**src/rtl/wb_port_arbiter.sv**
```systemverilog
// Register-file write-port arbiter: shares the single write port between MW writeback
// and a long-latency unit (via a small in-order FIFO) and tracks registers it still owes.
module wb_port_arbiter #(
  parameter int BUF_DEPTH    = 2,
  parameter int STARVE_LIMIT = 4
) (
  input  logic        clk_i,
  input  logic        reset_i,
  input  logic        wb_valid_i,
  input  logic [4:0]  wb_rdId_i,
  input  logic [31:0] wb_data_i,
  output logic        wb_stall_o,
  input  logic        lu_issue_i,
  input  logic [4:0]  lu_issueRd_i,
  input  logic        lu_valid_i,
  input  logic [4:0]  lu_rdId_i,
  input  logic [31:0] lu_data_i,
  output logic        lu_ready_o,
  output logic [4:0]  rdId_o,
  output logic [31:0] rdData_o,
  output logic [31:0] busy_o,
  output logic        err_o
);

  localparam int PTR_W = (BUF_DEPTH > 1) ? $clog2(BUF_DEPTH) : 1;
  localparam int CNT_W = $clog2(BUF_DEPTH + 1);
  localparam int STV_W = (STARVE_LIMIT > 0) ? $clog2(STARVE_LIMIT + 1) : 1;

  localparam logic [CNT_W-1:0] DEPTH_C  = CNT_W'(BUF_DEPTH);
  localparam logic [PTR_W-1:0] LAST_PTR = PTR_W'(BUF_DEPTH - 1);
  localparam logic [STV_W-1:0] STARVE_C = STV_W'(STARVE_LIMIT);

  logic [4:0]       fifo_rd_mem   [BUF_DEPTH];
  logic [31:0]      fifo_data_mem [BUF_DEPTH];

  logic [PTR_W-1:0] head_reg, head_next;
  logic [PTR_W-1:0] tail_reg, tail_next;
  logic [CNT_W-1:0] count_reg, count_next;
  logic [STV_W-1:0] starve_reg, starve_next;
  logic [31:0]      busy_reg, busy_next;
  logic             err_reg, err_next;

  logic        fifo_nonempty;
  logic        lu_ready;
  logic        lu_hs;
  logic        wb_eff;
  logic        force_drain;
  logic [4:0]  head_rd;
  logic [31:0] head_data;

  logic [4:0]  sel_rd;
  logic [31:0] sel_data;
  logic        sel_stall;
  logic        pop;
  logic        push;
  logic        bypass;
  logic        wb_win;
  logic        lu_write;

  logic [31:0] set_vec;
  logic [31:0] clr_vec;

  logic        err_waw;
  logic        err_orphan;
  logic        err_double;

  function automatic logic [PTR_W-1:0] ptr_inc(input logic [PTR_W-1:0] p);
    return (p == LAST_PTR) ? '0 : p + PTR_W'(1);
  endfunction

  assign fifo_nonempty = (count_reg != '0);
  assign lu_ready      = reset_i & (count_reg < DEPTH_C);
  assign lu_hs         = lu_valid_i & lu_ready;
  // A pipeline writeback to x0 carries no data, so it must not block a FIFO drain.
  assign wb_eff        = wb_valid_i & (wb_rdId_i != 5'd0);
  assign force_drain   = (starve_reg == STARVE_C) & fifo_nonempty;
  assign head_rd       = fifo_rd_mem[head_reg];
  assign head_data     = fifo_data_mem[head_reg];

  always_comb begin
    sel_rd    = 5'd0;
    sel_data  = 32'd0;
    sel_stall = 1'b0;
    pop       = 1'b0;
    bypass    = 1'b0;
    wb_win    = 1'b0;
    lu_write  = 1'b0;
    if (force_drain) begin
      sel_rd    = head_rd;
      sel_data  = head_data;
      sel_stall = 1'b1;
      pop       = 1'b1;
      lu_write  = 1'b1;
    end else if (wb_eff) begin
      sel_rd    = wb_rdId_i;
      sel_data  = wb_data_i;
      wb_win    = 1'b1;
    end else if (fifo_nonempty) begin
      sel_rd    = head_rd;
      sel_data  = head_data;
      pop       = 1'b1;
      lu_write  = 1'b1;
    end else if (lu_hs) begin
      sel_rd    = lu_rdId_i;
      sel_data  = lu_data_i;
      bypass    = 1'b1;
      lu_write  = 1'b1;
    end
  end

  assign push = lu_hs & ~bypass;

  always_comb begin
    head_next  = pop  ? ptr_inc(head_reg) : head_reg;
    tail_next  = push ? ptr_inc(tail_reg) : tail_reg;
    count_next = count_reg + CNT_W'(push) - CNT_W'(pop);
    starve_next = starve_reg;
    if (pop || !fifo_nonempty) begin
      starve_next = '0;
    end else if (wb_win && (starve_reg != STARVE_C)) begin
      starve_next = starve_reg + STV_W'(1);
    end
  end

  // Scoreboard: per-register set/clear, set wins when both hit the same bit.
  generate
    for (genvar gi = 0; gi < 32; gi++) begin : g_busy
      if (gi == 0) begin : g_x0
        assign set_vec[gi]   = 1'b0;
        assign clr_vec[gi]   = 1'b0;
        assign busy_next[gi] = 1'b0;
      end else begin : g_xn
        assign set_vec[gi]   = lu_issue_i & (lu_issueRd_i == 5'(gi));
        assign clr_vec[gi]   = lu_write & (sel_rd == 5'(gi));
        assign busy_next[gi] = set_vec[gi] | (busy_reg[gi] & ~clr_vec[gi]);
      end
    end
  endgenerate

  assign err_waw    = wb_win & busy_reg[wb_rdId_i];
  assign err_orphan = lu_write & (sel_rd != 5'd0) & ~busy_reg[sel_rd];
  // Re-issuing to a register whose result is retiring this very cycle is legitimate.
  assign err_double = lu_issue_i & (lu_issueRd_i != 5'd0)
                    & busy_reg[lu_issueRd_i] & ~clr_vec[lu_issueRd_i];
  assign err_next   = err_reg | err_waw | err_orphan | err_double;

  always_ff @(posedge clk_i or negedge reset_i) begin
    if (!reset_i) begin
      head_reg   <= '0;
      tail_reg   <= '0;
      count_reg  <= '0;
      starve_reg <= '0;
      busy_reg   <= '0;
      err_reg    <= 1'b0;
    end else begin
      head_reg   <= head_next;
      tail_reg   <= tail_next;
      count_reg  <= count_next;
      starve_reg <= starve_next;
      busy_reg   <= busy_next;
      err_reg    <= err_next;
    end
  end

  // Payload storage needs no reset: validity is tracked entirely by count_reg.
  always_ff @(posedge clk_i) begin
    if (push) begin
      fifo_rd_mem[tail_reg]   <= lu_rdId_i;
      fifo_data_mem[tail_reg] <= lu_data_i;
    end
  end

  assign lu_ready_o = lu_ready;
  assign wb_stall_o = reset_i & sel_stall;
  assign rdId_o     = reset_i ? sel_rd : 5'd0;
  assign rdData_o   = sel_data;
  assign busy_o     = busy_reg;
  assign err_o      = err_reg;

endmodule
```
**config.mk**
```make
export PLATFORM = asap7
export DESIGN_NAME = wb_port_arbiter
export DESIGN_NICKNAME = d
export VERILOG_FILES = /design/src/rtl/wb_port_arbiter.sv
export SDC_FILE = /design/constraint.sdc
export NUM_CORES = 1
export LEC_CHECK = 0
export BUFFER_PORTS_ARGS = -buffer_cell BUFx4_ASAP7_75t_R
export CORE_ASPECT_RATIO = 1.2
export CORE_MARGIN = 1
export CORE_UTILIZATION = 33
export CORNER = WC
export CTS_CLUSTER_DIAMETER = 50
export DETAILED_ROUTE_END_ITERATION = 10
export PLACE_DENSITY = 0.64
export SLEW_MARGIN = 30
export SYNTH_ARGS = -nofsm -noshare
export SYNTH_HDL_FRONTEND = slang
export SYNTH_SLANG_ARGS = --single-unit
```
**constraint.sdc**
```tcl
# times in ps, capacitances in fF
create_clock -name clk_i -period 1120 [get_ports clk_i]
set_input_delay 112 -clock clk_i [delete_from_list [all_inputs] [get_ports clk_i]]
set_output_delay 112 -clock clk_i [all_outputs]
set_load 0.5 [all_outputs]
```
==> results of run 1 <==
==> per-stage QoR <==
step	worst slack, ps	hold WS [ps]	cell area [um2]	power [mW]	std cells
CTS	225	2.34	137	0.708	1268
floorplan	426	80.3	118	0.504	1030
finish	211	25.7	137	0.707	1269
global route	196	23.7	137	0.733	1269
detailed placement	223	85.5	131	0.583	1236
global placement	230	84.1	131	0.580	1234
==> Yosys cell counts (4+ instances only) <==
cell type and instances:
OR4x1 10, AND4x1 8, OA21x2 15, OA211x2 69, AND3x1 23, AOI21x1 6
BUFx3 6, DFFASRHQNx1 39, NAND2x1 69, BUFx2 101, NOR2x1 78, INVx1 106
OR2x2 4, AOI221x1 6, OAI22x1 4, AO32x1 35, DFFHQNx1 74, AOI22x1 31
OR3x1 34, AO221x1 11, OR5x1 4, AO21x1 167, AND2x2 60, XNOR2x2 7
==> worst min path at each step <==
stage | from | to | slack [ps]
after floorplan | busy_o[8] | busy_o[8] | 80
after global placement | busy_o[8] | busy_o[8] | 84
after detailed placement | busy_o[8] | busy_o[8] | 85
after CTS | reset_i | busy_o[12] | 2
after global routing | reset_i | busy_o[23] | 24
final | reset_i | busy_o[23] | 26
==> final cells by class <==
cell class                 count  share of cell area, %
multi-input combinational    662                   49.0
sequential                   113                   26.5
timing repair buffer         166                   12.3
clock buffer                  25                   3.92
inverter                     106                   3.38
tap                          150                   3.18
tie                           40                   1.27
clock inverter                 7                  0.467
==> power groups by stage <==
stage	Combinational, mW	Clock, mW	Sequential [mW]
2_1_floorplan	0.292	0	0.212
3_3_place_gp	0.361	0	0.218
3_5_place_dp	0.364	0	0.219
4_1_cts	0.366	0.127	0.216
5_1_grt	0.384	0.130	0.219
6_report	0.366	0.125	0.216
==> worst max-delay path, stage by stage, from the launching register on <==
cell	delay, ps
DFFASRHQNx1	139
NAND2x1	112
AND4x1	126
AO221x1	102
NAND2x1	96
OR4x1	83
AO32x1	52
OR5x1	73
OR4x1	60
AO221x1	48
==> routing by layer <==
metal,vias up,part of all wire [%],global-route usage (%)
M5,0,2.7,2.04
M4,87,14,3.92
M2,5152,36,19.6
M1,3649,-,-
M6,0,0,0
M7,-,0,0
M3,747,48,18.0
==> cell families (layout without fill, tap and decap cells) <==
group	Yosys count	after routing	synth area share, %
buffers and inverters	215	304	11.0
xor gates and xnor gates	8	8	1.10
DFF	113	113	31.2
AOI/OAI and AO/OA	360	360	34.1
other	2	40	0.0750
and+or+nand+nor	294	294	22.6
==> flow_metrics.tcl, run 1 <==
set metrics [dict create \
    ant_nets 0 \
    leakagePower_nw 1470 \
    postSynthCellCount 992 \
    slew_violations 0 \
    cts_sinks 113 \
    internal_power_mw 0.458 \
    clock_latency_ps 122 \
    ys.flop_type "DFFHQNx1" \
    grt_max_degree 65 \
    wl_m3_um 1520 \
    dp_hpwl_um 2340 \
    crit_type "reg2reg" \
    core_um2 347 \
    r2r-end "err_o" \
    layout.nets 1190 \
    worst-slew-pin-transition_ps 207 \
    powerDensity_mw_per_mm2 5150 \
    start_kind "flip-flop" \
    multi_input_comb_area_um2 67.3 \
    skew_ps 7.65 \
    seq_area_frac_synth_pct 31.2 \
    crit_path_end "err_o" \
    required_ps 1229 \
    cap_violations 0 \
    num_rows 75 \
    firstDrtPassIters 4 \
    cp-end-kind "flip-flop" \
    port_buffers 154 \
    grt_pass1_wl_um 4860 \
    cts_hold_buf 0 \
    cts_setup_buffers 0 \
    max_freq_mhz 1100 \
    clockBufferDepth 2 \
    rsz0062_at_grt "no" \
    io_pins 156 \
    antenna_cells 0 \
    largest_reg_flops 64 \
    setup_viol 0 \
    synth_cell_type_count 38 \
    p_clk_share_pct 17.7 \
    grt.total_usage_pct 8.93 \
    cts_buffers 17 \
    seq_power_share_pct 30.6 \
    final_util_pct 39.7 \
    clockRootBuffer "BUFx4" \
    switching_power_mw 0.248 \
    synth_area_leaders "DFFHQNx1 (19%), DFFASRHQNx1 (13%), AO21x1 (13%)" \
    die_area_um2 433 \
    setup_tns_ps 0 \
    combPwrFrac_pct 51.7 \
    wl_m4_um 431 \
    hold_path_class "in2async" \
    syn_avg_cell_area_um2 0.118 \
    yosysTopAreaCell "DFFHQNx1" \
    drive_gt1_share_pct 32.7 \
    cts.htree.levels 4 \
    gp_congestion 0.579 \
    crit_fanout 17 \
    wl_m2_um 1150 \
    die_x_um 19.2 \
    grt_pass1_vias 8798 \
    regArea_um2 36.4 \
    synth_async_sr_flop_share_pct 34.5 \
    relSlewSlack_pct 35.3 \
    die_height_um 22.6 \
    start_util_pct 33.6 \
    period_share_pct 81.1 \
    ys_warn_count 1 \
    nFillCells 1764 \
    cp.arrival_ps 1018 \
    syn-cell-area_um2 117 \
    setup.worst_path.start "count_reg[0]" \
    switching_share_pct 35.0 \
    drt_iter0_markers 203 \
    ir_worst_vdd_uv 1410 \
    grt_overflow 0 \
    most-common-layout-cells "AO21x1 (167), BUFx4 (155), INVx1 (105)" \
    r2r-start "count_reg[0]" \
    rrSetupSlack_ps 211 \
    ctsResizeCount 0 \
    finalCriticalPeriod_ps 909 \
    area_delta_synth_final_pct 17.9 \
    top_register "fifo_data_mem" \
    cts_tree "built" \
    hold_viol_final 0 \
    ys_ff_latch 113 \
    drcViolationCount 0 \
    viasPerCell 7.59 \
    wl_um 3190 \
    synth_top_cell_area_share_pct 18.5 \
    final_common_cell "AO21x1" \
    vias 9635 \
    clk_pin_slew_worst_paths_ps 21 \
    avgRoutedWirePerCell_um 2.51 \
    r2r_cells 9 \
    status "finished, final reports clean" \
]
(Power assumes the default switching activity.)
==> run 2, diff against run 1 <==
Settings changed: ABC_AREA from default to 1.
Clock period 1120 ps to 950 ps, I/O delays scaled along.
==> flow_metrics.tcl, run 2 <==
set metrics [dict create \
    start_kind "flip-flop" \
    top_register "fifo_data_mem" \
    synth.most_common_cell "AO21x1" \
    internal_power_mw 0.501 \
    synth_area_leaders "DFFHQNx1 (18%), AO21x1 (12%), DFFASRHQNx1 (12%)" \
    die_x_um 19.6 \
    slew_violations 0 \
    viasPerCell 7.30 \
    syn_avg_cell_area_um2 0.115 \
    cts_hold_buf 3 \
    worst-slew-pin-transition_ps 223 \
    clock_latency_ps 125 \
    drt_iter0_markers 228 \
    finalWorstSetupSlack_ps 99.2 \
    status "finished, final reports clean" \
    switching_power_mw 0.306 \
    num_rows 77 \
    ant_nets 0 \
    ys_warn_count 1 \
    wl_um 3230 \
    final_common_cell "AO21x1" \
    rsz0062_at_grt "no" \
    combPwrFrac_pct 52.9 \
    required_ps 855 \
    ys.flop_type "DFFHQNx1" \
    finalCriticalPeriod_ps 851 \
    crit_fanout 28 \
    grt.total_usage_pct 8.59 \
    antenna_cells 0 \
    synth_common_cells "AO21x1 (173), INVx1 (125), NAND2x1 (110)" \
    max_freq_mhz 1180 \
    hold_viol_final 0 \
    cts.htree.levels 4 \
    relSlewSlack_pct 30.4 \
    skew_ps 8.20 \
    cp-end-kind "output pin" \
    placedInstanceArea_um2 138 \
    gp_congestion 0.607 \
    synth_async_sr_flop_share_pct 34.5 \
    grt_max_degree 49 \
    powerDensity_mw_per_mm2 5580 \
    crit_slowest_cell "DFFASRHQNx1" \
    switching_share_pct 37.9 \
    setup.worst_path.start "count_reg[1]" \
    clockBufferDepth 2 \
    crit_type "reg2out" \
    most-common-layout-cells "AO21x1 (173), BUFx4 (155), INVx1 (125)" \
    largest_reg_flops 64 \
    syn-cell-area_um2 123 \
    area_delta_synth_final_pct 18.1 \
    nFillCells 1856 \
    synth_cell_type_count 38 \
    avgRoutedWirePerCell_um 2.35 \
    yosysTopAreaCell "DFFHQNx1" \
    seq_area_frac_synth_pct 29.6 \
    setup_tns_ps 0 \
    crit_path_cell_trace "AND2x4 > NOR2x1 > NAND2x2 > NAND2x1 > AND2x2 > INVx1 > BUFx2 > OA21x2 > BUFx4" \
    start_util_pct 33.7 \
    port_buffers 154 \
    clockRootBuffer "BUFx4" \
    grt_pass1_vias 8986 \
    drive_gt1_share_pct 27.2 \
    io_pins 156 \
    firstDrtPassIters 4 \
    cp.arrival_ps 756 \
    core_um2 365 \
    layout.nets 1293 \
    r2r-start "count_reg[0]" \
    dp_hpwl_um 2340 \
    grt_pass1_wl_um 4960 \
    cts_buffers 17 \
    postSynthCellCount 1072 \
    ctsResizeCount 0 \
    ys_ff_latch 113 \
    drcViolationCount 0 \
    vias 10047 \
    setup_viol 0 \
    die_height_um 23.1 \
    cts_tree "built" \
    period_share_pct 89.6 \
    p_clk_share_pct 16.7 \
    cts_sinks 113 \
    die_area_um2 454 \
    place_ws_ps 167 \
    final_cell_area_um2 145 \
    critical_path.max_stage_delay_ps 152 \
    cts_setup_buffers 0 \
    seq_power_share_pct 30.4 \
    clk_pin_slew_worst_paths_ps 23 \
    grt_overflow 0 \
    hold_path_class "in2async" \
    cap_violations 0 \
    leakagePower_nw 1540 \
    ir_worst_vdd_uv 1480 \
    synth_top_cell_area_share_pct 17.6 \
    path_delay_family "simple AND/OR/NAND/NOR gates" \
    worst-path-buf-inv 3 \
    whs_ps 19.3 \
]
-- run 2: changes by cell type after synthesis, moves of 19 or more --
cell | previous run | this run
AOI22x1 | 31 | 3
NOR2x1 | 78 | 98
AND2x2 | 60 | 14
OAI21x1 | 3 | 68
OA21x2 | 15 | 79
OA211x2 | 69 | 6
INVx1 | 106 | 125
NAND2x1 | 69 | 110
-- run 2: area by class of cell --
| class | count | area, um2 | share of cell area [%] |
|---|---|---|---|
| Multi-Input combinational cell | 724 | 72.3 | 49.8 |
| Sequential cell | 113 | 36.4 | 25.1 |
| Timing Repair Buffer | 187 | 18.8 | 13.0 |
| Inverter | 126 | 5.53 | 3.81 |
| Tap cell | 154 | 4.49 | 3.10 |
| Clock buffer | 20 | 4.32 | 2.97 |
| Tie cell | 40 | 1.75 | 1.21 |
| Clock inverter | 12 | 1.55 | 1.07 |
-- run 2: worst min-delay path, delay by kind of cell --
family                 cells  cell delay [ps]
buffers and inverters      3               83
-- run 2: kinds of logic after synthesis --
group | after synthesis | share of synthesized area [%]
fa+ha+maj | 1 | 0.107
buf+inv | 233 | 11.5
flops | 113 | 29.6
simple gates | 303 | 22.8
other cells | 2 | 0.0712
xor+xnor | 5 | 0.653
compound gates | 415 | 35.3
-- run 2: per-layer routing --
layer  up-vias  global-route usage [%]  wire length, um
M2        5457                    20.3             1250
M4          62                    3.11              413
M1        3831                       -                -
M5           0                    1.67               58
M7           -                       0                0
M3         697                    16.8             1510
M6           0                       0                0
-- run 2: through the flow --
stage	power (mW)	cells	util, %
4_1_cts	0.805	1370	39.5
5_1_grt	0.842	1376	39.8
3_3_place_gp	0.666	1331	37.7
3_5_place_dp	0.668	1335	37.8
6_report	0.809	1376	39.8
2_1_floorplan	0.584	1110	-
-- run 2: worst paths after layout --
kind	to	slack, ps	cells after the start
max in group asynchronous	busy_o[3]	787	4
setup / recovery	rdData_o[20]	99	9
hold reg to reg	fifo_data_mem[1][31]	97	2
min in group clk_i	fifo_data_mem[1][13]	20	2
setup reg to reg	err_o	171	16
hold / removal	head_reg	19	3
-- run 2: power by group through the flow --
stage | registers [mW] | clock network, mW | logic [mW]
final | 0.246 | 0.136 | 0.428
after global routing | 0.249 | 0.142 | 0.450
after CTS | 0.246 | 0.138 | 0.421
after detailed placement | 0.249 | 0 | 0.419
after global placement | 0.249 | 0 | 0.418
after floorplan | 0.239 | 0 | 0.345
==> run 3, diff against run 2 <==
Settings changed: RECOVER_POWER from default to 50.
==> flow_metrics.tcl, run 3 (synthesis gave the netlist of run 2 again) <==
set metrics [dict create \
    status "finished, final reports clean" \
    cts_setup_buffers 0 \
    max_freq_mhz 1140 \
    cts_sinks 113 \
    vias 10042 \
    drt_iter0_markers 232 \
    final_common_cell "AO21x1" \
    critical_path.max_stage_delay_ps 149 \
    finalCriticalPeriod_ps 880 \
    port_buffers 154 \
    crit_fanout 28 \
    clock_latency_ps 125 \
    crit_path_cell_trace "AND2x2 > NOR2x1 > NAND2x2 > NAND2x1 > AND2x2 > INVx1 > BUFx2 > OA21x2 > BUFx4" \
    ir_worst_vdd_uv 1480 \
    r2r-end "err_o" \
    num_rows 77 \
    antenna_cells 0 \
    grt_pass1_vias 8986 \
    crit_slowest_cell "DFFASRHQNx1" \
    powerDensity_mw_per_mm2 5580 \
    ant_nets 0 \
    grt.total_usage_pct 8.59 \
    area_delta_synth_final_pct 18.1 \
    cp.arrival_ps 785 \
    rrSetupSlack_ps 174 \
    wl_um 3220 \
    die_area_um2 454 \
    cts_buffers 17 \
    grt_max_degree 49 \
    most-common-layout-cells "AO21x1 (173), BUFx4 (154), INVx1 (125)" \
    largest_reg_flops 64 \
    drive_gt1_share_pct 27.2 \
    final_cell_area_um2 145 \
    worst-slew-pin-transition_ps 221 \
    cap_violations 0 \
    die_height_um 23.1 \
    placedInstanceArea_um2 138 \
    clk_pin_slew_worst_paths_ps 23 \
    cp-end-kind "output pin" \
    cts_tree "built" \
    drcViolationCount 0 \
    setup_tns_ps 0 \
    io_pins 156 \
    firstDrtPassIters 4 \
    cts.htree.levels 4 \
    clockRootBuffer "BUFx4" \
    r2r-start "count_reg[1]" \
    core_um2 365 \
    hold_viol_final 0 \
    crit_type "reg2out" \
    viasPerCell 7.30 \
    ctsResizeCount 0 \
    die_x_um 19.6 \
    gp_congestion 0.607 \
    cts_hold_buf 3 \
    crit_path_end "rdData_o[20]" \
    clockBufferDepth 2 \
    layout.nets 1293 \
    period_share_pct 92.6 \
    cpMostUsedCell "AND2x2" \
    setup.worst_path.start "count_reg[1]" \
    hold_path_class "in2async" \
    dp_hpwl_um 2340 \
    grt_pass1_wl_um 4960 \
    start_kind "flip-flop" \
    grt_overflow 0 \
    relSlewSlack_pct 31.0 \
    avgRoutedWirePerCell_um 2.34 \
    setup_viol 0 \
    slew_violations 0 \
    top_register "fifo_data_mem" \
    leakagePower_nw 1540 \
    r2r_cells 13 \
    start_util_pct 33.7 \
    skew_ps 8.21 \
    rsz0062_at_grt "no" \
    required_ps 855 \
]
-- run 3: cell count changes in the layout (fill, tap and decap cells not counted) --
cell	delta
AND2x2	+1
AND2x4	-1
BUFx2	+1
BUFx4	-1
-- run 3: area by class of cell --
class                           instances  area (um2)
Fill cell                            1857         220
Multi-Input combinational cell        724        72.2
Sequential cell                       113        36.4
Timing Repair Buffer                  187        18.8
Inverter                              126        5.53
Tap cell                              154        4.49
Clock buffer                           20        4.32
Tie cell                               40        1.75
Clock inverter                         12        1.55
-- run 3: metal layers --
metal | up-vias | wire [um] | track usage (%)
M7 | - | 0 | 0
M6 | 0 | 0 | 0
M5 | 0 | 58 | 1.67
M4 | 66 | 414 | 3.11
M3 | 699 | 1500 | 16.8
M2 | 5446 | 1250 | 20.3
M1 | 3831 | - | -
-- run 3: where the power goes --
group          switching (mW)  total (mW)  internal [mW]
Sequential             0.0422       0.246          0.203
Clock                  0.0545       0.136         0.0810
Combinational           0.209       0.427          0.217
Total                   0.306       0.808          0.501
-- run 3: how the worst min path moves through the flow --
stage                     slack, ps                    to  cells after the start                  from
after floorplan                  67            busy_o[10]                      0               reset_i
final                            17              head_reg                      3               reset_i
after CTS                        14              head_reg                      3               reset_i
after detailed placement         96  fifo_data_mem[1][31]                      2  fifo_data_mem[1][31]
after global routing              9              head_reg                      3               reset_i
after global placement           96  fifo_data_mem[0][29]                      2  fifo_data_mem[0][29]
-- run 3: worst max-delay path: cells and delay by family, from the launching register on --
kind | cells | cell delay (ps)
flip-flops | 1 | 149
buffers and inverters | 3 | 143
AND/OR/NAND/NOR | 5 | 289
AO/OA/AOI/OAI | 1 | 64
-- run 3: through the flow --
stage / cells / power [mW] / hold WS, ps / util (%) / setup slack (ps)
2_1_floorplan: 1110 / 0.584 / 66.8 / - / 349
3_3_place_gp: 1331 / 0.666 / 95.6 / 37.7 / 178
3_5_place_dp: 1335 / 0.668 / 95.7 / 37.8 / 167
4_1_cts: 1370 / 0.805 / 14.2 / 39.5 / 96.0
5_1_grt: 1376 / 0.841 / 9.49 / 39.7 / 36.7
6_report: 1376 / 0.808 / 16.6 / 39.7 / 70.3
